==> config.mk <==
export PLATFORM = asap7
export DESIGN_NAME = wb_watchdog_bridge
export DESIGN_NICKNAME = d
export VERILOG_FILES = /design/src/rtl/wb_watchdog_pkg.sv /design/src/rtl/wb_watchdog_bridge.sv
export SDC_FILE = /design/constraint.sdc
export NUM_CORES = 1
export LEC_CHECK = 0
export BUFFER_PORTS_ARGS = -buffer_cell BUFx4_ASAP7_75t_R
export CAP_MARGIN = 20
export CORE_MARGIN = 3
export CORE_UTILIZATION = 32
export CORNER = TC
export DETAILED_ROUTE_END_ITERATION = 16
export MAX_ROUTING_LAYER = M5
export SLEW_MARGIN = 0
export SYNTH_ARGS = -nofsm -noshare
export SYNTH_HDL_FRONTEND = slang
export SYNTH_SLANG_ARGS = --single-unit
export TNS_END_PERCENT = 10
==> constraint.sdc <==
# times in ps, capacitances in fF
create_clock -name i_clk -period 490 [get_ports i_clk]
set_clock_uncertainty 10 [all_clocks]
set_input_delay 24.5 -clock i_clk [delete_from_list [all_inputs] [get_ports i_clk]]
set_output_delay 24.5 -clock i_clk [all_outputs]
set_load 1 [all_outputs]
==> src/rtl/wb_watchdog_pkg.sv <==
// Shared types and widths for the Wishbone watchdog bridge.
// Holds the bridge state encoding, bus widths and status-counter helpers.
package wb_watchdog_pkg;

   localparam int WB_AW = 32;
   localparam int WB_DW = 32;
   localparam int CNT_W = 16;

   typedef enum logic [1:0] {
      IDLE = 2'd0,
      REQ  = 2'd1,
      WAIT = 2'd2,
      RESP = 2'd3
   } wb_state_e;

   // Status counters stick at all-ones instead of wrapping.
   function automatic logic [CNT_W-1:0] sat_inc(input logic [CNT_W-1:0] v);
      return (&v) ? v : v + 1'b1;
   endfunction

endpackage

==> src/rtl/wb_watchdog_bridge.sv <==
// Single-outstanding Wishbone bridge that terminates hung downstream cycles with an error
// and rejects out-of-range addresses locally, keeping saturating counts of both events.
module wb_watchdog_bridge
   import wb_watchdog_pkg::*;
#(
   parameter int unsigned TIMEOUT_CLKS = 1024,
   parameter logic [31:0] ADDR_LIMIT   = 32'hFFFF_FFFF
) (
   input  logic             i_clk,
   input  logic             i_rst_n,
   input  logic             i_up_cyc,
   input  logic             i_up_stb,
   input  logic             i_up_we,
   input  logic [WB_AW-1:0] i_up_addr,
   input  logic [WB_DW-1:0] i_up_data,
   output logic             o_up_ack,
   output logic             o_up_err,
   output logic             o_up_stall,
   output logic [WB_DW-1:0] o_up_data,
   output logic             o_dn_cyc,
   output logic             o_dn_stb,
   output logic             o_dn_we,
   output logic [WB_AW-1:0] o_dn_addr,
   output logic [WB_DW-1:0] o_dn_data,
   input  logic             i_dn_ack,
   input  logic             i_dn_err,
   input  logic             i_dn_stall,
   input  logic [WB_DW-1:0] i_dn_data,
   output logic [CNT_W-1:0] o_timeout_count,
   output logic [CNT_W-1:0] o_reject_count
);

   localparam int TW = $clog2(TIMEOUT_CLKS) + 1;
   localparam logic [TW-1:0] T_LAST = TW'(TIMEOUT_CLKS - 1);

   wb_state_e        state, state_nxt;
   logic [TW-1:0]    tcnt;
   logic             lat_we;
   logic [WB_AW-1:0] lat_addr;
   logic [WB_DW-1:0] lat_data;
   logic [WB_DW-1:0] rsp_data;
   logic             rsp_err;
   logic [CNT_W-1:0] to_cnt, rej_cnt;
   logic             start, reject, capture, expire;

   always_ff @(posedge i_clk or negedge i_rst_n) begin
      if (!i_rst_n) state <= IDLE;
      else          state <= state_nxt;
   end

   // Priority in REQ/WAIT: upstream abort, then slave response, then expiry, then acceptance.
   always_comb begin
      state_nxt  = state;
      start      = 1'b0;
      reject     = 1'b0;
      capture    = 1'b0;
      expire     = 1'b0;
      o_up_stall = 1'b1;
      o_up_ack   = 1'b0;
      o_up_err   = 1'b0;
      o_dn_cyc   = 1'b0;
      o_dn_stb   = 1'b0;
      case (state)
         IDLE: begin
            o_up_stall = 1'b0;
            if (i_up_cyc && i_up_stb) begin
               if (i_up_addr < ADDR_LIMIT) begin
                  start     = 1'b1;
                  state_nxt = REQ;
               end else begin
                  reject    = 1'b1;
                  state_nxt = RESP;
               end
            end
         end
         REQ, WAIT: begin
            o_dn_cyc = 1'b1;
            o_dn_stb = (state == REQ);
            if (!i_up_cyc) begin
               state_nxt = IDLE;
            end else if (i_dn_ack || i_dn_err) begin
               capture   = 1'b1;
               state_nxt = RESP;
            end else if (tcnt == T_LAST) begin
               expire    = 1'b1;
               state_nxt = RESP;
            end else if (state == REQ && !i_dn_stall) begin
               state_nxt = WAIT;
            end
         end
         RESP: begin
            o_up_ack  = i_up_cyc && !rsp_err;
            o_up_err  = i_up_cyc && rsp_err;
            state_nxt = IDLE;
         end
         default: state_nxt = IDLE;
      endcase
   end

   always_ff @(posedge i_clk or negedge i_rst_n) begin
      if (!i_rst_n) begin
         tcnt     <= '0;
         lat_we   <= 1'b0;
         lat_addr <= '0;
         lat_data <= '0;
         rsp_data <= '0;
         rsp_err  <= 1'b0;
         to_cnt   <= '0;
         rej_cnt  <= '0;
      end else begin
         if (start) begin
            lat_we   <= i_up_we;
            lat_addr <= i_up_addr;
            lat_data <= i_up_data;
            tcnt     <= '0;
         end else if (state == REQ || state == WAIT) begin
            tcnt <= tcnt + 1'b1;
         end
         // Error wins over a simultaneous ack, and error responses never carry data.
         if (capture) begin
            rsp_err  <= i_dn_err;
            rsp_data <= i_dn_err ? '0 : i_dn_data;
         end else if (reject || expire) begin
            rsp_err  <= 1'b1;
            rsp_data <= '0;
         end
         if (reject) rej_cnt <= sat_inc(rej_cnt);
         if (expire) to_cnt  <= sat_inc(to_cnt);
      end
   end

   assign o_up_data       = o_up_ack ? rsp_data : '0;
   assign o_dn_we         = lat_we;
   assign o_dn_addr       = lat_addr;
   assign o_dn_data       = lat_data;
   assign o_timeout_count = to_cnt;
   assign o_reject_count  = rej_cnt;

endmodule

* Word-level counts from Yosys, hierarchy flattened
Index checks and enable logic that the tools add are counted.
** Storage, ports and cells
- Input port bits :: 104
- Register bits after elaboration :: 143
- Output and inout bits :: 134
** Operators by class
- Multiplexer cells :: 33
- Reductions and logical operators :: 18
- $add $sub $neg :: 3
- Equal/unequal tests :: 6
- Bitwise gates (word level) :: 2
- $lt $le $gt $ge :: 1
** Operator list (count)
- $mux W32 :: 4
- $add A16 B1 Y16 const B :: 2
- $lt A32 B32 Y1 const B :: 1
- $reduce_and A16 Y1 :: 2
- $mux W11 :: 2
- $mux W1 :: 20
- $mux W2 :: 6
- $add A11 B1 Y11 const B :: 1
- $eq A11 B10 Y1 const B :: 1
- $pmux W2 S3 :: 1
- $reduce_and A2 Y1 :: 3
- $ne A5 B5 Y1 const B :: 1
- $eq A2 B2 Y1 const B :: 2
- $logic_and A1 B1 Y1 :: 4
- $reduce_bool A2 Y1 :: 2
- $logic_or A1 B1 Y1 :: 3
- $eq A2 B1 Y1 const B :: 1
- $logic_not A1 Y1 :: 2
- $logic_not A2 Y1 :: 1
- $ne A2 B2 Y1 const B :: 1
- $not A1 Y1 :: 2
- $reduce_or A2 Y1 :: 1

* Logic depth before layout (Yosys ltp)
Gate-level depths: netlist (run 1).
- Depth after elaboration :: 8
- Depth in mapped cells :: 8
- Gate-level depth less buffers :: 7

* Worst setup path before layout (run 1)
No wires, ideal clock.
- Path type :: flip-flop to flip-flop
- From :: register rej_cnt[0] (netlist: o_reject_count[0])
- To :: register rej_cnt[9] (netlist: o_reject_count[9])
- Period minus slack after synthesis :: 363.8 ps
- Arrival :: 328.9 ps
- Path slack :: 126.2 ps
- Required time :: 455.1 ps
- Cell stages (with the launch flop) :: 7
- Cell sequence :: DFFASRHQNx1 > OR4x1 > OR4x1 > OR5x1 > NAND3x2 > OR5x1 > XNOR2x1
** On the way
- Word-level cells in the longest chain between the ends :: 3
** RTL lines
- start: declaration :: RTL line wb_watchdog_bridge.sv:43 : logic [CNT_W-1:0] to_cnt, rej_cnt;
- start signal: assignment :: RTL line wb_watchdog_bridge.sv:127 : if (reject) rej_cnt <= sat_inc(rej_cnt);
- parallel branches: the longest is 3 deep, another holds $add A16 B1 Y16
Several ways; the timed one is not identified.
A chain may end at the register's enable or synchronous reset.

* Worst setup path in the final report (run 1)
Same ends and word-level chain as after synthesis.

==> results of run 1 <==
[worst reg2reg max path, stage delays in order (launching register included)]
cell         delay (ps)
DFFASRHQNx1          80
OR4x1                55
OR4x1                55
OR5x1                63
NAND3x2              37
OR5x1                38
XNOR2x1              22
[synth_stat cells, drive strengths merged (2+ instances only)]
library cell    n
AND4           12
OR3            11
OR4            17
NAND2          18
OA21           11
AND3           75
OR5             9
BUF            36
OAI21           6
XNOR2          17
NOR2           43
OR2             8
XOR2            2
AO21           72
DFFASRHQN     143
AO32           33
INV           142
AND2           12
AOI21           3
[cells by family (layout without fill, tap and decap cells)]
family | count (synthesis) | after routing | synth area share [%]
AO/OA/AOI/OAI | 129 | 129 | 13.2
XOR/XNOR | 19 | 19 | 3.18
buffers and inverters | 178 | 690 | 8.99
flip-flops | 143 | 143 | 55.2
other | 1 | 143 | 0.0445
AND/OR/NAND/NOR | 207 | 207 | 19.4
[flip-flops by register name, summed over array words and instances, names as in the netlist]
signal	cells
o_dn_we	1
o_dn_data	32
state	2
o_reject_count	16
o_dn_addr	32
rsp_err	1
tcnt	11
rsp_data	32
o_timeout_count	16
[final cells by class]
class	count	area share, %
flip-flops and latches	143	34.8
repair buffers	516	28.9
multi-input cells	355	22.6
tie cells	143	4.02
inverters	142	3.99
clock buffers	22	2.74
well taps	128	2.40
clock inverters	10	0.581
[through the flow]
stage                     power [W]  setup slack [ps]  std cells
after floorplan            0.000824               126        819
after global placement      0.00106               114       1156
after detailed placement    0.00106               111       1156
after CTS                   0.00146               111       1427
after global routing        0.00152               101       1459
final                       0.00146               109       1459
[worst paths after layout]
kind,start,endpoint,slack [ps],cells past startpoint
setup / recovery,o_reject_count[0],o_reject_count[9],109,6
hold / removal,i_up_stb,state[0],2,5
setup reg to reg,o_reject_count[0],o_reject_count[9],109,6
hold reg to reg,rsp_err,rsp_err,48,1
max in group asynchronous,i_rst_n,rsp_data[17],395,5
min in group asynchronous,i_rst_n,tcnt[2],10,5
[power by group through the flow]
stage                     sequential (W)  combinational, W  clock [W]
after global routing            0.000553          0.000612   0.000352
after CTS                       0.000547          0.000575   0.000341
after global placement          0.000551          0.000504          0
final                           0.000547          0.000579   0.000335
after floorplan                 0.000545          0.000279          0
after detailed placement        0.000553          0.000504          0
[layer usage]
metal	part of all wire (%)	GRT usage [%]	vias up
M7	0	-	-
M6	0	-	0
M5	5.5	2.39	0
M4	15	4.77	136
M3	45	12.5	618
M2	35	13.7	4785
M1	-	-	3365
==> results.ini, run 1 <==
[worst_setup_path]
arrival_ps=434
critical_path_class=flip-flop to flip-flop
cp-start-kind=flip-flop
crit_family=simple AND/OR/NAND/NOR gates
worstPathMaxFanout=10
slowest_delay_ps=80
endpoint_kind=flip-flop
crit_chain=OR4x1 -> OR4x1 -> OR5x1 -> NAND3x2 -> OR5x1 -> XNOR2x1
required_ps=543
crit_buf_inv=0
critPathSlowestCell=DFFASRHQNx1

[power]
powerDensity_nw_per_um2=9380
ir_worst_vdd_mv=2.89
clock_power_share_pct=22.9
p_sw_share_pct=31.2
power.switching_w=0.000455
combPwrFrac_pct=39.6
seqPwrFrac_pct=37.5
cellLeakagePower_nw=126
p_int_w=0.00101

[die]
rows=64
die_w_um=23.5
start_util_pct=32.5
core_area_um2=302
die_y_um=23.5
ios=238
dieArea_um2=553

[sta]
whs_ps=2.30
post-route-period-util_pct=77.7
hold_viol_final=0
tns_ps=0
worst_pin_slew_ps=204
setup_violations=0
slew_violations=0
fin_crit_ps=381
rsz0062_at_grt=no
max_freq_ghz=2.62
relSlewSlack_pct=36.1

[cells_and_area]
layout_commonest_cell=BUFx2
final_core_util_pct=51.5
seq_area_um2=54.2
multi_input_area_um2=35.2
fillCellCount=1475
mostFrequentLayoutCells=BUFx2, BUFx4, DFFASRHQNx1, TIEHIx1, INVx1
n_antenna_cell=0
drive_gt1_share_pct=44.9
final_nets=1422
area_growth_pct=58.4
final_area_um2=156

[route]
m4_length_um=480
vias_per_cell=6.10
wl_um=3190
m2_length_um=1100
wl_m3_um=1430
route.vias.total=8904
dr.pass1.iters=4
wl_per_cell_um=2.19
drt_iter0_drc=224
drcViolationCount=0
antenna_left=0

[synth]
ys_ff_latch=143
synth_largest_area_cell=DFFASRHQNx1
synth_top_area_share_pct=55.2
syn-cell-area_um2=98.2
ys_warn_count=1
ys_seq_area_share_pct=55.2
syn_area_per_cell_um2=0.145
yosysUniqueCellTypes=28
synthCells=677
synthFlopType=DFFASRHQNx1
synth_area_leaders=DFFASRHQNx1, AND3x1, AO21x1
async_reset_ff_share_pct=100

[placed_design]
place.gp.congestion=0.586
placed_area_um2=131
dp_hpwl_um=2200
io_buffers=237

[clock_tree]
post-cts-setup-buffers=0
root_buffer=BUFx4
cts-buffers-inserted=17
ctsHoldBuffers=239
clk_latency_ps=84
clk_pin_slew_worst_paths_ps=16
cts_tree=built
cts_max_path_buffers=2
htreeDepth=4
cts_sinks=143

[grt]
track_usage_pct=8.81
grt_pass1_wl_um=4740
grt_pass1_vias=8245
grt-ovfl-total=0
grt_max_degree=76

[run]
maxCapViolCount=0

[status]
outcome=completed

[hold_path]
hold_path.class=input pin to flip-flop

Note: power is estimated with default switching activity, not from simulation.
==> inputs of run 2 (changes only) <==
==> constraint.sdc (replaced) <==
# times in ps, capacitances in fF
create_clock -name i_clk -period 357 [get_ports i_clk]
set_clock_uncertainty 10 [all_clocks]
set_input_delay 17.85 -clock i_clk [delete_from_list [all_inputs] [get_ports i_clk]]
set_output_delay 17.85 -clock i_clk [all_outputs]
set_load 1 [all_outputs]
==> results.ini, run 2 (synthesized netlist as in run 1, its figures left out) <==
[status]
outcome=completed

[cells_and_area]
seq_area_um2=54.2
drive_gt1_share_pct=48.3
multi_input_area_um2=35.2
n_antenna_cell=0
final_nets=1508
layout_commonest_cell=BUFx2
mostFrequentLayoutCells=BUFx2, BUFx4, DFFASRHQNx1, TIEHIx1, INVx1
fillCellCount=1473
final_core_util_pct=53.8
area_growth_pct=65.6
final_cells=1545

[grt]
grt_pass1_wl_um=4740
track_usage_pct=8.80
grt_pass1_vias=8222
grt_max_degree=66
grt-ovfl-total=0

[route]
wl_um=3300
wl_per_cell_um=2.13
m2_length_um=1190
m4_length_um=470
drcViolationCount=0
dr.pass1.iters=4
drt_iter0_drc=157
route.vias.total=9404
vias_per_cell=6.09
antenna_left=0
wl_m3_um=1500

[power]
ir_worst_vdd_mv=4.37
cellLeakagePower_nw=137
powerDensity_nw_per_um2=12600

[sta]
hold_viol_final=0
post-route-period-util_pct=96.1
fin_crit_ps=343
setup_violations=0
rsz0062_at_grt=no
relSlewSlack_pct=37.1
worst_pin_slew_ps=201
slew_violations=0
max_freq_ghz=2.92

[die]
core_area_um2=302
ios=238
die_w_um=23.5
die_y_um=23.5
start_util_pct=32.5
rows=64
dieArea_um2=553

[worst_setup_path]
cp-startpoint=o_reject_count[2]
critPathSlowestCell=DFFASRHQNx1
arrival_ps=398
crit_chain=OR4x1 -> OR4x1 -> OR5x1 -> NAND3x2 -> OR5x1 -> XNOR2x1
critical_path_class=flip-flop to flip-flop
crit_buf_inv=0
slowest_delay_ps=62
required_ps=412
worstPathMaxFanout=10
cp-start-kind=flip-flop
crit_family=simple AND/OR/NAND/NOR gates
r2r_start=o_reject_count[2]
endpoint_kind=flip-flop

[hold_path]
hold_path.class=input pin to flip-flop
hp-start=i_dn_ack

[clock_tree]
cts-buffers-inserted=17
clk_pin_slew_worst_paths_ps=17
root_buffer=BUFx4
cts_sinks=143
clk_latency_ps=85
cts_tree=built
htreeDepth=4
cts_max_path_buffers=2

[placed_design]
io_buffers=237
place.gp.congestion=0.583
dp_cells=1177
dp_hpwl_um=2270

[run]
maxCapViolCount=0

run 2: cell count changes in the layout (fill, tap and decap cells not counted), sizes merged:
cell	before	now
INV	152	153
BUF	538	622
CKINVDC	0	1
run 2: power breakdown:
| part | switching, W | internal, W | leakage, nW |
|---|---|---|---|
| combinational | 0.000357 | 0.000487 | 106 |
| clock | 0.000215 | 0.000240 | 7.23 |
| sequential | 0.0000795 | 0.000664 | 23.5 |
| total | 0.000651 | 0.00139 | 137 |
run 2: metrics by stage:
| step | setup WS, ps | setup TNS [ps] | power, W | cell area, um^2 | hold slack (ps) |
|---|---|---|---|---|---|
| floorplan | -6.05 | -10.1 | 0.00113 | 104 | -13.3 |
| global placement | 15.2 | 0 | 0.00146 | 133 | 38.7 |
| detailed placement | 13.9 | 0 | 0.00147 | 133 | 39.0 |
| CTS | 4.96 | 0 | 0.00202 | 156 | -40.3 |
| global route | 2.40 | 0 | 0.00212 | 163 | 1.04 |
| finish | 14.0 | 0 | 0.00204 | 163 | 2.94 |
run 2: worst register-to-register path, stage by stage (launching register included):
cell         delay [ps]
DFFASRHQNx1          62
OR4x1                51
OR4x1                44
OR5x1                61
NAND3x2              34
OR5x1                39
XNOR2x1              23
run 2: worst paths after layout:
kind	end	slack [ps]	depth (start not counted)
min in group asynchronous	o_dn_data[21]	15	6
max in group asynchronous	o_reject_count[11]	262	6
min reg2reg	o_reject_count[15]	48	1
max reg2reg	o_reject_count[9]	14	6
max	o_reject_count[9]	14	6
min	rsp_err	3	4
run 2: cell type report:
class | instances | area share, %
timing repair buffer | 602 | 31.8
multi-input combinational | 355 | 21.6
sequential | 143 | 33.3
tap | 128 | 2.29
inverter | 142 | 3.82
clock inverter | 12 | 0.905
tie | 143 | 3.85
clock buffer | 20 | 2.35
run 2: routing by layer:
metal / vias up / share of wire [%] / track usage, %
M1: 3537 / - / -
M2: 5082 / 36 / 14.3
M3: 656 / 45 / 12.3
M4: 129 / 14 / 4.67
M5: 0 / 4.3 / 2.06
M6: 0 / 0 / -
M7: - / 0 / -
run 2: timing repair:
| action | in CTS | in global routing |
|---|---|---|
| pin swaps | 0 | 0 |
| setup buffers | 0 | 1 |
| endpoints found under the hold margin | 155 | 52 |
| hold buffers | 243 | 92 |
| endpoints found under the setup margin | 33 | 46 |
==> inputs of run 3 (changes only) <==
--- a/config.mk
+++ b/config.mk
@@ -12,6 +12,8 @@
 export CORNER = TC
 export DETAILED_ROUTE_END_ITERATION = 16
 export MAX_ROUTING_LAYER = M5
+export RECOVER_POWER = 25
+export SETUP_SLACK_MARGIN = 50.0
 export SLEW_MARGIN = 0
 export SYNTH_ARGS = -nofsm -noshare
 export SYNTH_HDL_FRONTEND = slang
==> constraint.sdc (replaced) <==
# times in ps, capacitances in fF
create_clock -name i_clk -period 357 [get_ports i_clk]
set_clock_uncertainty 10 [all_clocks]
set_input_delay 71.4 -clock i_clk [delete_from_list [all_inputs] [get_ports i_clk]]
set_output_delay 71.4 -clock i_clk [all_outputs]
set_load 1 [all_outputs]
==> results.ini, run 3 (synthesized netlist as in run 1, its figures left out) <==
[status]
outcome=finished, violations left
failed_checks=setup timing

[sta]
fin_crit_ps=386
setup_ws_ps=-29.2
setup_violations=33
post-route-period-util_pct=108
rsz0062_at_grt=yes
relSlewSlack_pct=41.9
max_freq_ghz=2.59
worst_pin_slew_ps=186
tns_ps=-896
slew_violations=0
hold_viol_final=0

[clock_tree]
cts_sinks=143
htreeDepth=4
clk_latency_ps=87
clk_pin_slew_worst_paths_ps=17
root_buffer=BUFx4
cts_max_path_buffers=2
cts-buffers-inserted=17
cts_tree=built

[worst_setup_path]
arrival_ps=305
r2r_setup_slack_ps=7
endpoint_kind=output pin
required_ps=276
r2r_start=state[0]
worstPathMaxFanout=8
critical_path_class=flip-flop to output pin
cp-start-kind=flip-flop
cp-startpoint=state[0]
r2r_cells=8

[cells_and_area]
final_cells=1254
final_core_util_pct=48.4
final_nets=1218
drive_gt1_share_pct=38.6
n_antenna_cell=0
mostFrequentLayoutCells=BUFx4, DFFASRHQNx1, TIEHIx1
layout_commonest_cell=BUFx4
area_growth_pct=48.9

[power]
cellLeakagePower_nw=125
finalPower_w=0.00197
powerDensity_nw_per_um2=13400
ir_worst_vdd_mv=3.38

[hold_path]
hp-start=i_up_data[29]
hold_path.class=input pin to flip-flop
worstHoldPathCells=3

[route]
wl_m3_um=1260
dr.pass1.iters=4
antenna_left=0
vias_per_cell=6.33
drcViolationCount=0
route.vias.total=7936
m2_length_um=1100
drt_iter0_drc=126
wl_per_cell_um=2.37
wl_um=2980
m4_length_um=431

[placed_design]
place_ws_ps=3.94
dp_hpwl_um=2270
dp_cells=1176
place.gp.congestion=0.598
io_buffers=237

[die]
ios=238
start_util_pct=32.5
die_y_um=23.5
dieArea_um2=553
core_area_um2=302
rows=64
die_w_um=23.5

[grt]
grt_pass1_wl_um=4420
grt-ovfl-total=0
grt_pass1_vias=7411
track_usage_pct=8.28
grt_max_degree=66

[run]
maxCapViolCount=0

==> run 3: path summary, 6_finish.rpt <==
check,end
max,o_up_data[12]
min,o_dn_data[29]
max reg2reg,o_timeout_count[4]
min reg2reg,o_reject_count[15]
max in group asynchronous,rsp_data[12]
min in group asynchronous,o_dn_data[30]
==> run 3: power by group <==
part           internal [W]  leakage [nW]  switching (W)
registers          0.000665          23.5      0.0000957
logic              0.000432          94.4       0.000338
clock network      0.000237          6.88       0.000199
total               0.00133           125       0.000633
==> run 3: timing repair <==
item                                    CTS  global route
pin swaps                                82            94
gates cloned                              4             0
hold endpoints to repair                 68             0
setup buffers                             6             4
endpoints found under the setup margin  102           145
gates resized for setup                 115            28
hold buffers                             33             0
==> run 3: area by class of cell <==
type	instances	area, um^2
clock inverters	11	1.20
inverters	142	6.37
repair buffers	312	33.3
multi-input cells	355	37.3
tie cells	143	6.25
flip-flops and latches	143	54.2
fillers	1554	156
well taps	128	3.73
clock buffers	20	3.85
==> run 3: worst max-delay path: stages (launching register included) <==
cell and delay, ps:
DFFASRHQNx1 62, BUFx3 24, OR4x2 47, BUFx6f 24, BUFx12f 25, NOR2x2 12
BUFx6f 17
==> run 3: per-stage QoR <==
step / area, um^2 / hold slack [ps]
2_1_floorplan: 104 / 40.2
3_3_place_gp: 133 / 48.9
3_5_place_dp: 133 / 48.9
4_1_cts: 145 / 4.46
5_1_grt: 146 / 8.07
6_report: 146 / 13.7
==> run 3: per-layer routing <==
metal	up-vias	global-route usage [%]	share of wire, %
M4	148	4.65	14
M2	4323	13.2	37
M7	-	-	0
M3	508	11.2	42
M5	0	2.53	6.1
M6	0	-	0
M1	2957	-	-
